**config.mk**
```make
export PLATFORM = ihp-sg13g2
export DESIGN_NAME = clock_domain_ctrl
export DESIGN_NICKNAME = d
export VERILOG_FILES = /design/src/rtl/clock_domain_pkg.sv /design/src/rtl/clock_domain_strobe.sv /design/src/rtl/clock_domain_ctrl.sv
export SDC_FILE = /design/constraint.sdc
export NUM_CORES = 1
export LEC_CHECK = 0
export BUFFER_PORTS_ARGS = -buffer_cell sg13g2_buf_2
export CORE_MARGIN = 24
export CORE_UTILIZATION = 63
export DETAILED_ROUTE_END_ITERATION = 7
export GPL_ROUTABILITY_DRIVEN = 0
export PLACE_DENSITY_LB_ADDON = 0.05
export SYNTH_ARGS = -nofsm -noshare
export SYNTH_HDL_FRONTEND = slang
export SYNTH_SLANG_ARGS = --single-unit
```
**constraint.sdc**
```tcl
create_clock -name clk_i -period 2.7 [get_ports clk_i]
set_input_delay 0.675 -clock clk_i [delete_from_list [all_inputs] [get_ports clk_i]]
set_output_delay 0.675 -clock clk_i [all_outputs]
set_load 0.03 [all_outputs]
```
**src/rtl/clock_domain_pkg.sv**
```systemverilog
`default_nettype none
// +--------------------------------------------------------------------+
// | Module   : clock_domain_pkg                                        |
// | Purpose  : Shared state encoding, defaults and field helper for    |
// |            the clock-domain run-control block.                     |
// | Revision : 1.0                                                     |
// +--------------------------------------------------------------------+
package clock_domain_pkg;

  typedef enum logic [1:0] {
    ST_IDLE  = 2'd0,
    ST_RESET = 2'd1,
    ST_WARM  = 2'd2,
    ST_RUN   = 2'd3
  } state_e;

  localparam int unsigned CNT_W_DEF      = 32;
  localparam int unsigned RST_CYC_DEF    = 1;
  localparam int unsigned EN_DLY_DEF     = 1;
  localparam int unsigned N_CH_DEF       = 2;
  localparam int unsigned DIV_W_DEF      = 8;
  localparam int unsigned AUTO_START_DEF = 1;

  // Channel fields are at most FIELD_MAX_W bits; the packed bus at most BUS_MAX_W.
  localparam int unsigned FIELD_MAX_W = 32;
  localparam int unsigned BUS_MAX_W   = 256;

  function automatic logic [FIELD_MAX_W-1:0] ch_field(
    input logic [BUS_MAX_W-1:0] bus,
    input int unsigned          ch,
    input int unsigned          w
  );
    logic [FIELD_MAX_W-1:0] mask;
    mask = (w >= FIELD_MAX_W) ? '1 : ((FIELD_MAX_W'(1) << w) - FIELD_MAX_W'(1));
    return FIELD_MAX_W'(bus >> (ch * w)) & mask;
  endfunction

endpackage
`default_nettype wire

```
**src/rtl/clock_domain_strobe.sv**
```systemverilog
`default_nettype none
// +--------------------------------------------------------------------+
// | Module   : clock_domain_strobe                                     |
// | Purpose  : One divided tick channel: captures divide/phase, clamps |
// |            phase to divide, counts down during RUN.                |
// | Revision : 1.0                                                     |
// +--------------------------------------------------------------------+
module clock_domain_strobe #(
  parameter int unsigned DIV_W = 8
) (
  input  logic             clk_i,
  input  logic             rst_i,
  input  logic             capture_i,
  input  logic             load_i,
  input  logic             run_i,
  input  logic [DIV_W-1:0] div_i,
  input  logic [DIV_W-1:0] phs_i,
  output logic             stb_o
);

  logic [DIV_W-1:0] div_q, div_d;
  logic [DIV_W-1:0] phs_q, phs_d;
  logic [DIV_W-1:0] cnt_q, cnt_d;
  logic             stb_q, stb_d;

  // cnt_q holds the countdown value for the following RUN cycle, so the
  // strobe can be registered while still firing on the cycle c_i==0.
  always_comb begin
    div_d = div_q;
    phs_d = phs_q;
    cnt_d = cnt_q;
    stb_d = 1'b0;
    if (capture_i) begin
      div_d = div_i;
      phs_d = (phs_i > div_i) ? div_i : phs_i;
    end
    if (load_i) begin
      stb_d = (phs_q == '0);
      cnt_d = (phs_q == '0) ? div_q : phs_q - DIV_W'(1);
    end else if (run_i) begin
      stb_d = (cnt_q == '0);
      cnt_d = (cnt_q == '0) ? div_q : cnt_q - DIV_W'(1);
    end
  end

  always_ff @(posedge clk_i) begin
    if (rst_i) begin
      div_q <= '0;
      phs_q <= '0;
      cnt_q <= '0;
      stb_q <= 1'b0;
    end else begin
      div_q <= div_d;
      phs_q <= phs_d;
      cnt_q <= cnt_d;
      stb_q <= stb_d;
    end
  end

  assign stb_o = stb_q;

endmodule
`default_nettype wire

```
**src/rtl/clock_domain_ctrl.sv**
```systemverilog
`default_nettype none
// +--------------------------------------------------------------------+
// | Module   : clock_domain_ctrl                                       |
// | Purpose  : Run control for one clock domain: local reset pulse,    |
// |            delayed enable, run-cycle counter and N_CH tick strobes.|
// |            Macro CLKDOM_CNT_SAT_EN: counter saturates, OVF active. |
// | Revision : 1.0                                                     |
// +--------------------------------------------------------------------+
module clock_domain_ctrl
  import clock_domain_pkg::*;
#(
  parameter int unsigned CNT_W      = CNT_W_DEF,
  parameter int unsigned RST_CYC    = RST_CYC_DEF,
  parameter int unsigned EN_DLY     = EN_DLY_DEF,
  parameter int unsigned N_CH       = N_CH_DEF,
  parameter int unsigned DIV_W      = DIV_W_DEF,
  parameter int unsigned AUTO_START = AUTO_START_DEF
) (
  input  logic                  clk_i,
  input  logic                  rst_i,
  input  logic                  start_i,
  input  logic                  stop_i,
  input  logic [N_CH*DIV_W-1:0] div_i,
  input  logic [N_CH*DIV_W-1:0] phs_i,
  output logic                  lrst_o,
  output logic                  en_o,
  output logic [CNT_W-1:0]      cnt_o,
  output logic [N_CH-1:0]       stb_o,
  output logic                  busy_o,
  output logic                  ovf_o
);

  localparam int unsigned TMR_MAX = (RST_CYC > EN_DLY) ? RST_CYC : EN_DLY;
  localparam int unsigned TMR_W   = $clog2(TMR_MAX + 1) + 1;
  localparam int unsigned RST_LD  = (RST_CYC > 0) ? RST_CYC - 1 : 0;
  localparam int unsigned WARM_LD = (EN_DLY > 0) ? EN_DLY - 1 : 0;

  state_e           state_q, state_d;
  logic [TMR_W-1:0] tmr_q, tmr_d;
  logic             first_q;
  logic             lrst_q, en_q, busy_q;
  logic [CNT_W-1:0] cnt_q, cnt_d;
  logic             w_capture, w_load, w_run;

  always_comb begin
    state_d = state_q;
    tmr_d   = tmr_q;
    case (state_q)
      ST_IDLE: begin
        if (start_i || ((AUTO_START != 0) && first_q)) begin
          state_d = ST_RESET;
          tmr_d   = TMR_W'(RST_LD);
        end
      end
      ST_RESET: begin
        if (stop_i) begin
          state_d = ST_IDLE;
        end else if (tmr_q == '0) begin
          if (EN_DLY == 0) begin
            state_d = ST_RUN;
          end else begin
            state_d = ST_WARM;
            tmr_d   = TMR_W'(WARM_LD);
          end
        end else begin
          tmr_d = tmr_q - TMR_W'(1);
        end
      end
      ST_WARM: begin
        if (stop_i) begin
          state_d = ST_IDLE;
        end else if (tmr_q == '0) begin
          state_d = ST_RUN;
        end else begin
          tmr_d = tmr_q - TMR_W'(1);
        end
      end
      ST_RUN: begin
        if (stop_i) state_d = ST_IDLE;
      end
      default: state_d = ST_IDLE;
    endcase
  end

  assign w_capture = (state_q == ST_IDLE) && (state_d == ST_RESET);
  assign w_load    = (state_q != ST_RUN) && (state_d == ST_RUN);
  assign w_run     = (state_q == ST_RUN) && (state_d == ST_RUN);

  always_comb begin
    cnt_d = cnt_q;
    if (w_load) begin
      cnt_d = '0;
    end else if (w_run) begin
`ifdef CLKDOM_CNT_SAT_EN
      if (cnt_q != '1) cnt_d = cnt_q + CNT_W'(1);
`else
      cnt_d = cnt_q + CNT_W'(1);
`endif
    end
  end

  // Outputs are registered from the next state so they line up with it.
  always_ff @(posedge clk_i) begin
    if (rst_i) begin
      state_q <= ST_IDLE;
      tmr_q   <= '0;
      first_q <= 1'b1;
      lrst_q  <= 1'b0;
      en_q    <= 1'b0;
      busy_q  <= 1'b0;
      cnt_q   <= '0;
    end else begin
      state_q <= state_d;
      tmr_q   <= tmr_d;
      first_q <= 1'b0;
      lrst_q  <= (state_d == ST_RESET);
      en_q    <= (state_d == ST_RUN);
      busy_q  <= (state_d != ST_IDLE);
      cnt_q   <= cnt_d;
    end
  end

`ifdef CLKDOM_CNT_SAT_EN
  logic ovf_q, ovf_d;

  always_comb begin
    ovf_d = ovf_q;
    if (w_load) begin
      ovf_d = 1'b0;
    end else if (w_run && (cnt_d == '1)) begin
      ovf_d = 1'b1;
    end
  end

  always_ff @(posedge clk_i) begin
    if (rst_i) ovf_q <= 1'b0;
    else       ovf_q <= ovf_d;
  end

  assign ovf_o = ovf_q;
`else
  assign ovf_o = 1'b0;
`endif

  logic [BUS_MAX_W-1:0] w_div_bus, w_phs_bus;
  assign w_div_bus = BUS_MAX_W'(div_i);
  assign w_phs_bus = BUS_MAX_W'(phs_i);

  for (genvar gi = 0; gi < N_CH; gi++) begin : g_ch
    logic [DIV_W-1:0] w_div, w_phs;
    assign w_div = DIV_W'(ch_field(w_div_bus, gi, DIV_W));
    assign w_phs = DIV_W'(ch_field(w_phs_bus, gi, DIV_W));

    clock_domain_strobe #(
      .DIV_W(DIV_W)
    ) u_strobe (
      .clk_i    (clk_i),
      .rst_i    (rst_i),
      .capture_i(w_capture),
      .load_i   (w_load),
      .run_i    (w_run),
      .div_i    (w_div),
      .phs_i    (w_phs),
      .stb_o    (stb_o[gi])
    );
  end

  assign lrst_o = lrst_q;
  assign en_o   = en_q;
  assign busy_o = busy_q;
  assign cnt_o  = cnt_q;

endmodule
`default_nettype wire

```
# Yosys cells after proc, flatten, opt, wreduce, memory -nomap -nowiden
# Index checks and enable logic that the tools add are counted.
[totals]
register_bits = 90
input_bits = 36
output_inout_bits = 38
word_cells = 76
[classes]
addsub = 6
magnitude_cmp = 2
eq_ne = 10
n_mux = 28
reduce_logical = 15
[op_table]
columns = ["op", "n"]
rows = [
  ["two-way mux 8 bit", 10],
  ["adder 32 x 1 -> 32 bit (second input constant)", 1],
  ["zero test 8 bit", 4],
  ["subtractor 8 x 1 -> 8 bit (second input constant)", 4],
  ["two-way mux 2 bit", 11],
  ["> comparator 8 bit", 2],
  ["inequality test 2 bit (second input constant)", 5],
  ["one-hot mux 2 bit (4 select lines)", 1],
  ["== test 2 bit (second input constant)", 3],
  ["one-hot mux 2 bit (3 select lines)", 1],
  ["two-way mux 1 bit", 5],
  ["AND reduction 5 bit", 1],
  ["== test 2 x 1 -> 1 bit (second input constant)", 2],
  ["zero test 2 bit", 2],
  ["nonzero test 2 bit", 2],
  ["logical AND 1 bit", 3],
  ["nonzero test 3 bit", 1],
  ["OR reduction 2 bit", 1],
  ["subtractor 2 x 1 -> 2 bit (second input constant)", 1],
  ["logical OR 1 bit", 1],
]

# Logic depth before layout (Yosys ltp)
# Gate-level depths: netlist of the first run.
[logic_depth]
depth_word = 8
depth_mapped = 9
ltp_nobuf = 6

# By module
# Synthesis of the first run repeated with hierarchy kept, for this count alone.
[unflattened]
hier_cells = 645
hier_area_um2 = 9723.1
[by_module_without_submodules]
columns = ["mod", "n_inst", "cells_per_inst", "area_each_um2", "seq_area_each_um2"]
rows = [
  ["clock_domain_strobe", 2, 204, 2884.7, 1224.7],
  ["clock_domain_ctrl", 1, 237, 3953.6, 1959.6],
]

# Worst setup path after synthesis of the first run
# Ideal clock, no wire load.
[synth_timing]
path_kind = "input-to-reg"
startpoint = "in stop_i"
endpoint = "reg cnt_q[21], in the netlist cnt_o[21]"
setup_ps = 124
arrival_time_ps = 1776
required_ps = 2576
setup_slack_ps = 800
cell_stages = 9
n_path_buf = 3
cell_sequence = "buf_8 nand3b_1 buf_4 nor4_2 and4_1 buf_4 and4_1 xnor2_1 nor2_1"
[synth_via]
elab_chain_len = 5
elab_cells_between_ends = 8
cone_classes = "eq/ne: 1; mux: 4; reduce/logical: 3"
[synth_rtl]
columns = ["element", "line", "source"]
rows = [
  ["start: declaration", "clock_domain_ctrl.sv:22", "input logic stop_i,"],
  ["two-way mux 2 bit, on equally long branches", "clock_domain_ctrl.sv:79, clock_domain_ctrl.sv:56, clock_domain_ctrl.sv:70", ""],
  ["one-hot mux 2 bit (4 select lines) (*)", "clock_domain_ctrl.sv:48", "case (state_q)"],
  ["== test 2 bit (*)", "clock_domain_ctrl.sv:86, clock_domain_ctrl.sv:87", ""],
  ["logical AND 1 bit", "clock_domain_ctrl.sv:86", "assign w_load = (state_q != ST_RUN) && (state_d == ST_RUN);"],
  ["OR reduction 2 bit (no line)", "--", ""],
  ["end signal: assignment", "clock_domain_ctrl.sv:119", "cnt_q <= cnt_d;"],
  ["end: declaration", "clock_domain_ctrl.sv:42", "logic [CNT_W-1:0] cnt_q, cnt_d;"],
]
# Every way passes the cells marked *; elsewhere a longest branch is shown, timed or not.
# A chain may end at the register's enable or synchronous reset.

# Worst setup path after layout of the first run
# Ends and elaborated chain as after synthesis.

==> key figures, run 1 <==
Global route
  – Antenna violations before repair: 0
  – Vias in the first global route: roughly 5k
  – Global route overflow: 0
  – Pin count of the biggest net entering global routing: 17
  – All-Layer GR Usage: 0.0834
  – First-pass GRT wire length: 29,300 µm

Setup path
  – Critical Path RT: just under 3 ns
  – Crit Path Category: primary input to register
  – Slowest stage delay, CP: around 0.30 ns
  – CP max FO: 8
  – Worst path slowest cell: nor4_2
  – CP cell instances: buf_2, nand3b_1, nor4_2, and4_1, buf_1, and4_1, xnor2_1, nor2_1
  – CP endpoint kind: register
  – Worst-case reg-to-reg path depth: 7
  – Endpoint arrival time on the critical path: 2.07 ns
  – Worst setup SP type: primary input
  – Crit-path most repeated cell: and4_1

Floorplanning
  – Die area: between 0.02 and 0.03 mm²
  – Initial Util: 0.652
  – Tap Cells: 0
  – I/O pins: 74
  – Die Y: between 150 and 200 µm
  – Row count: 32
  – Die Span X: roughly 170 µm
  – Core Area: about 0.015 mm²

Synthesis
  – Post-Syn Instances: around 670
  – Ys Warns: 1
  – Seq cells post-synth: 90
  – Simple-Gate Fraction of Synth Area: 0.269
  – Dominant synthesized flop cell: dfrbpq_1
  – Compound-cell area share of the yosys netlist: 0.151
  – Cell taking the most area after synthesis: dfrbpq_1
  – Distinct cells, synth: 33
  – Xor and xnor area share after synthesis: 0.0607
  – Post-synth top cells: dfrbpq_1 (90), nand2_1 (73), a21oi_1 (67)
  – Most common cell in the synthesized netlist: dfrbpq_1
  – Top cells by area, synth: dfrbpq_1 (45%), a21oi_1 (6.2%), o21ai_1 (5.5%), nand2_1 (5.4%), nor2_1 (4.7%)
  – Synthesized cell area: roughly 0.0098 mm²
  – Fraction of synthesized area in multiplexers: 0.0111
  – Seq/Total Area, Yosys: 0.450
  – Synth top area share: 0.450
  – Largest family of logic cells by synthesized area: simple AND/OR/NAND/NOR gates
  – Avg Cell Area, Syn: around 15 µm²

Route
  – Drt pass-1 iters: 5
  – DRT Wirelength: between 15,000 and 20,000 µm
  – Drt drc: 0
  – Detail Route Antenna Nets: 0
  – Drt wl/cell: 21.6 µm
  – Via-per-instance ratio: roughly 6
  – Vias: 4,842
  – DRT iter0 DRCs: between 300 and 400

Outcome
  – Outcome: finished with violations
  – Violated checks: fanout limit

Clock network
  – Clk slew on worst S/H paths: around 0.04 ns
  – Root buffer cell: buf_4
  – Post-cts resize count: 0
  – Setup Buffers After CTS: 0
  – H-tree depth: 4
  – CTS sink count: 90
  – CTS Buf Count: 17
  – Hold_buf cts: 0
  – Clock buffer depth: 2
  – Clk Latency, worst-skew pair: 0.33 ns
  – CTS tree: done

Timing
  – Final period util: 0.690
  – Setup TNS: 0 ns
  – Slew Limit Fails: 0
  – Hold Fails Final Rpt: 0
  – RSZ-0062 raised after global routing: false
  – Pins over their fanout limit: 1
  – Tmin final: 1.86 ns
  – Achievable clock frequency: 537 MHz
  – Worst slew pin tran: ~0.51 ns
  – Setup slack after layout: 0.838 ns
  – Max_slew headroom: 0.795
  – Final setup vio count: 0
  – Skew final: 0.00349 ns

Power and ir drop
  – Worst IR Drop VDD: roughly 4.8 mV
  – Power density over the cells: 264 mW/mm²
  – Tot Pwr: ~3000 µW
  – Pleak: ~0.28 µW

Placement
  – DP Worst Slack: approximately 0.5 ns
  – DP Wirelength: about 14,000 µm
  – Cells after DPL: ~810
  – PortBufs: 72

Finish
  – N_diodes: 0
  – Nets: 861
  – Fraction of layout cells with a size suffix above 1: 0.110
  – Non-filler cells, final: ~830
  – Synth-to-Final Area Change: 15.6%

Worst hold path
  – Worst min path class: register to register
  – Hold Crit Depth: 2

Job
  – Number of max-cap violations: 0
==> cell families after synthesis <==
| group | count (synthesis) |
|---|---|
| AO/OA/AOI/OAI | 151 |
| XOR/XNOR | 41 |
| buffers and inverters | 77 |
| flip-flops | 90 |
| multiplexers | 6 |
| other | 2 |
| AND/OR/NAND/NOR | 299 |
==> sequential cells by signal, summed over array words and instances, names as in the netlist, 2 cells and up <==
name	cells
tmr_q	2
state_q	2
g_ch.u_strobe.cnt_q	16
g_ch.u_strobe.div_q	16
g_ch.u_strobe.phs_q	16
g_ch.u_strobe.stb_o	2
cnt_o	32
==> final timing paths <==
path / start / to / slack, ns
worst max-delay path: stop_i / cnt_o[21] / 0.84
worst min-delay path: g_ch[0].u_strobe.div_q[0] / g_ch[0].u_strobe.div_q[0] / 0.31
worst max register to register: state_q[1] / cnt_o[21] / 1.05
worst min register to register: g_ch[0].u_strobe.div_q[0] / g_ch[0].u_strobe.div_q[0] / 0.31
==> cells in the final DEF, fill, tap and decap left out <==
cell	instances
a21o_1	2
a21oi_1	67
a221oi_1	16
a22oi_1	7
and2_1	11
and3_1	4
and4_1	8
buf_1	30
buf_2	72
buf_4	1
buf_8	16
dfrbpq_1	90
inv_1	32
mux2_1	6
nand2_1	73
nand2b_1	24
nand3_1	17
nand3b_1	4
nand4_1	7
nor2_1	64
nor2b_1	22
nor3_1	32
nor3_2	1
nor4_1	11
nor4_2	1
o21ai_1	59
or2_1	10
or3_1	3
or4_1	7
tiehi	90
tielo	1
xnor2_1	26
xor2_1	15
==> power breakdown <==
group          switching [µW]  internal [µW]
clock network             333            453
logic                     187            119
registers                32.4           1870
total                     552           2440
==> metrics by stage <==
| step | hold WS [ns] | instance area [µm²] | utilization |
|---|---|---|---|
| floorplan | 0.276 | 10400 | - |
| global placement | 0.289 | 10900 | 0.725 |
| detailed placement | 0.295 | 10900 | 0.725 |
| CTS | 0.307 | 11300 | 0.753 |
| global route | 0.320 | 11300 | 0.753 |
| finish | 0.306 | 11300 | 0.753 |
==> critical path, delay by kind of cell <==
family,cells,cell delay (ns)
buffers and inverters,2,0.27
AND/OR/NAND/NOR,5,1.04
XOR/XNOR,1,0.10
==> routing by layer <==
layer   vias to the layer above  routed length [µm]  track usage
Metal5                        -                   6            0
Metal4                        2                 559     0.000460
Metal3                      121                8360        0.137
Metal2                     2146                8970        0.203
Metal1                     2573                   -            -
==> area by class of cell <==
class | count | area [µm²]
multi-input cells | 497 | 4820
flip-flops and latches | 90 | 4410
fillers | 702 | 3710
repair buffers | 102 | 871
tie cells | 91 | 660
clock buffers | 17 | 392
inverters | 26 | 142
clock inverters | 6 | 32.7
No activity file was read; power rests on OpenSTA's default activity.
==> run 2: changes to the inputs <==
Settings changed: CORE_UTILIZATION 63 to 59.
Clock period 2.7 ns to 1.95 ns, I/O delays scaled along.
==> run 2 against run 1 <==
  * The run still ends with fanout limit unresolved
  * Via count hardly changed
  * Flip-flop and latch count stayed put
  * Combinational power is 41% higher
  * Power is 39% higher
  * Critical path depth is 2 lower
  * Final area is 0.80% higher
  * Global-route usage is 0.39 points lower
  * Critical path type is now register to register
  * Critical endpoint is now g_ch[0].u_strobe.cnt_q[1]
  * Largest power group unchanged
==> key figures, run 2 (synthesized netlist as in run 1, its figures left out) <==
Global route
  – First-pass GRT wire length: 29,600 µm (+0.96%)
  – Global route overflow: 0 (unchanged)
  – Antenna violations before repair: 0 (unchanged)
  – Pin count of the biggest net entering global routing: 17 (unchanged)
  – Vias in the first global route: 5,067 (+1.3%)
  – All-Layer GR Usage: 0.0795 (-0.00390)

Clock network
  – Root buffer cell: buf_4
  – Setup Buffers After CTS: 0 (unchanged)
  – Hold_buf cts: 0 (unchanged)
  – Clk Latency, worst-skew pair: 0.33 ns (about the same)
  – CTS tree: done
  – Clock buffer depth: 2 (unchanged)
  – Post-cts resize count: 0 (unchanged)
  – Clk slew on worst S/H paths: 0.04 ns (about the same)
  – CTS sink count: 90 (unchanged)
  – CTS Buf Count: 17 (unchanged)
  – H-tree depth: 4 (unchanged)

Timing
  – Final setup vio count: 0 (unchanged)
  – Hold Fails Final Rpt: 0 (unchanged)
  – Setup TNS: 0 ns (unchanged)
  – Slew Limit Fails: 0 (unchanged)
  – Worst slew pin tran: 0.421 ns (-0.0935 ns)
  – Max_slew headroom: 0.832 (+0.0373)
  – Setup slack after layout: 0.368 ns (-0.470 ns)
  – Pins over their fanout limit: 1 (unchanged)
  – RSZ-0062 raised after global routing: false
  – Achievable clock frequency: about 630 MHz
  – Skew final: 0.00544 ns (+0.00195 ns)
  – Final period util: 0.811
  – Tmin final: roughly 1.6 ns

Setup path
  – CP Depth: 6 (-2)
  – Slowest stage delay, CP: 0.32 ns (+0.02 ns)
  – Worst path slowest cell: nor4_1
  – Crit Path Category: register to register
  – CP endpoint kind: register
  – Crit path from: g_ch[0].u_strobe.cnt_q[0]
  – Critical Path RT: 2.17 ns (-0.74 ns)
  – Worst r2r dst: g_ch[0].u_strobe.cnt_q[1]
  – CP delay by family, top: simple AND/OR/NAND/NOR gates
  – R2R Setup Slk: 0.37 ns (-0.68 ns)
  – Crit-path most repeated cell: o21ai_1
  – Worst-case reg-to-reg path depth: 6 (-1)
  – WP buf/inv: 0 (-2)
  – Endpoint arrival time on the critical path: 1.80 ns (-0.27 ns)
  – Worst setup SP type: register
  – CP cell instances: or4_1, nor4_1, a22oi_1, o21ai_1, o21ai_1, and2_1
  – Reg2reg start: g_ch[0].u_strobe.cnt_q[0]
  – Critical Path End: g_ch[0].u_strobe.cnt_q[1]
  – CP max FO: 7 (-1)

Power and ir drop
  – Pleak: 0.339 µW (+19%)
  – Worst IR Drop VDD: 8.26 mV (+73%)
  – Power density over the cells: 364 mW/mm² (+38%)

Route
  – DRT iter0 DRCs: 205 (-42%)
  – Via-per-instance ratio: 5.76 (-1.4%)
  – Drt wl/cell: 21.5 µm (-0.21%)
  – DRT Wirelength: 18,100 µm (+1.2%)
  – Drt drc: 0 (unchanged)
  – Drt pass-1 iters: 4 (-1)
  – Vias: 4,844 (+0.041%)
  – Metal3 WL: 8530 µm (+1.9%)
  – Metal2 wire length: 9140 µm (+1.8%)
  – Metal4 WL post-DR: 457 µm (-18%)
  – Detail Route Antenna Nets: 0 (unchanged)

Floorplanning
  – Core Area: 0.0160 mm² (+6.7%)
  – Die area: 0.0313 mm² (+4.9%)
  – I/O pins: 74 (unchanged)
  – Row count: 33 (+3.1%)
  – Tap Cells: 0 (unchanged)
  – Die Span X: 177 µm (+2.4%)
  – Initial Util: 0.611 (-0.0410)
  – Die Y: 177 µm (+2.4%)

Finish
  – Most frequent cells in the layout: dfrbpq_1 (90), tiehi (90), buf_2 (74)
  – Non-filler cells, final: 841 (+1.4%)
  – Synth-to-Final Area Change: 16.5%
  – Nets: 873 (+1.4%)
  – Fraction of layout cells with a size suffix above 1: 0.111 (+0.000812)
  – N_diodes: 0 (unchanged)
  – Max reg flops: 32 (unchanged)

Placement
  – DP Wirelength: 14,400 µm (+3.4%)
  – PortBufs: 72 (unchanged)
  – Cells after DPL: 818 (+1.5%)
  – DP Worst Slack: 0.0734 ns (-0.429 ns)

Outcome
  – Violated checks: fanout limit
  – Outcome: finished with violations

Worst hold path
  – Worst min path class: register to register

Job
  – Number of max-cap violations: 0 (unchanged)
run 2: changes by cell type in the layout (fill, tap and decap cells not counted):
| cell | delta |
|---|---|
| buf_1 | +10 |
| buf_2 | +2 |
run 2: worst min-delay path, stage by stage, from the launching register on:
cell and delay, ns:
dfrbpq_1 0.18, nand2_1 0.04, a21oi_1 0.05
run 2: cell type report:
cell class	instances	area (µm²)
Sequential cell	90	4410
Tie cell	91	660
Fill cell	796	4630
Multi-Input combinational cell	497	4820
Timing Repair Buffer	114	962
Inverter	26	142
Clock inverter	6	32.7
Clock buffer	17	392
run 2: how the worst min path moves through the flow:
stage                              startpoint                   endpoint  slack (ns)  cells after the start
floorplan           g_ch[0].u_strobe.div_q[0]  g_ch[0].u_strobe.div_q[0]        0.28                      2
global placement    g_ch[1].u_strobe.div_q[5]  g_ch[1].u_strobe.div_q[5]        0.29                      2
detailed placement  g_ch[0].u_strobe.div_q[5]  g_ch[0].u_strobe.div_q[5]        0.30                      2
CTS                                     rst_i                   tmr_q[0]        0.30                      2
global route                            rst_i                   tmr_q[0]        0.30                      2
finish              g_ch[0].u_strobe.div_q[5]  g_ch[0].u_strobe.div_q[5]        0.30                      2
run 2: per-layer routing:
layer	global-route usage	share of wire	up-vias
Metal3	0.134	0.47	90
Metal4	0	0.025	0
Metal2	0.190	0.50	2152
Metal5	0	0	-
Metal1	-	-	2602
run 2: metrics by stage:
| stage | power, µW | hold slack [ns] | instance area [µm²] | util |
|---|---|---|---|---|
| 2_1_floorplan | 2970 | 0.276 | 10400 | - |
| 3_3_place_gp | 3070 | 0.291 | 11000 | 0.685 |
| 3_5_place_dp | 3080 | 0.296 | 11000 | 0.685 |
| 4_1_cts | 4180 | 0.301 | 11400 | 0.711 |
| 5_1_grt | 4320 | 0.297 | 11400 | 0.711 |
| 6_report | 4150 | 0.303 | 11400 | 0.711 |
run 2: report_power, final:
part           switching, µW  total [µW]  internal, µW
sequential              44.7        2630          2590
clock                    463        1090           628
combinational            260         430           170
total                    767        4150          3390
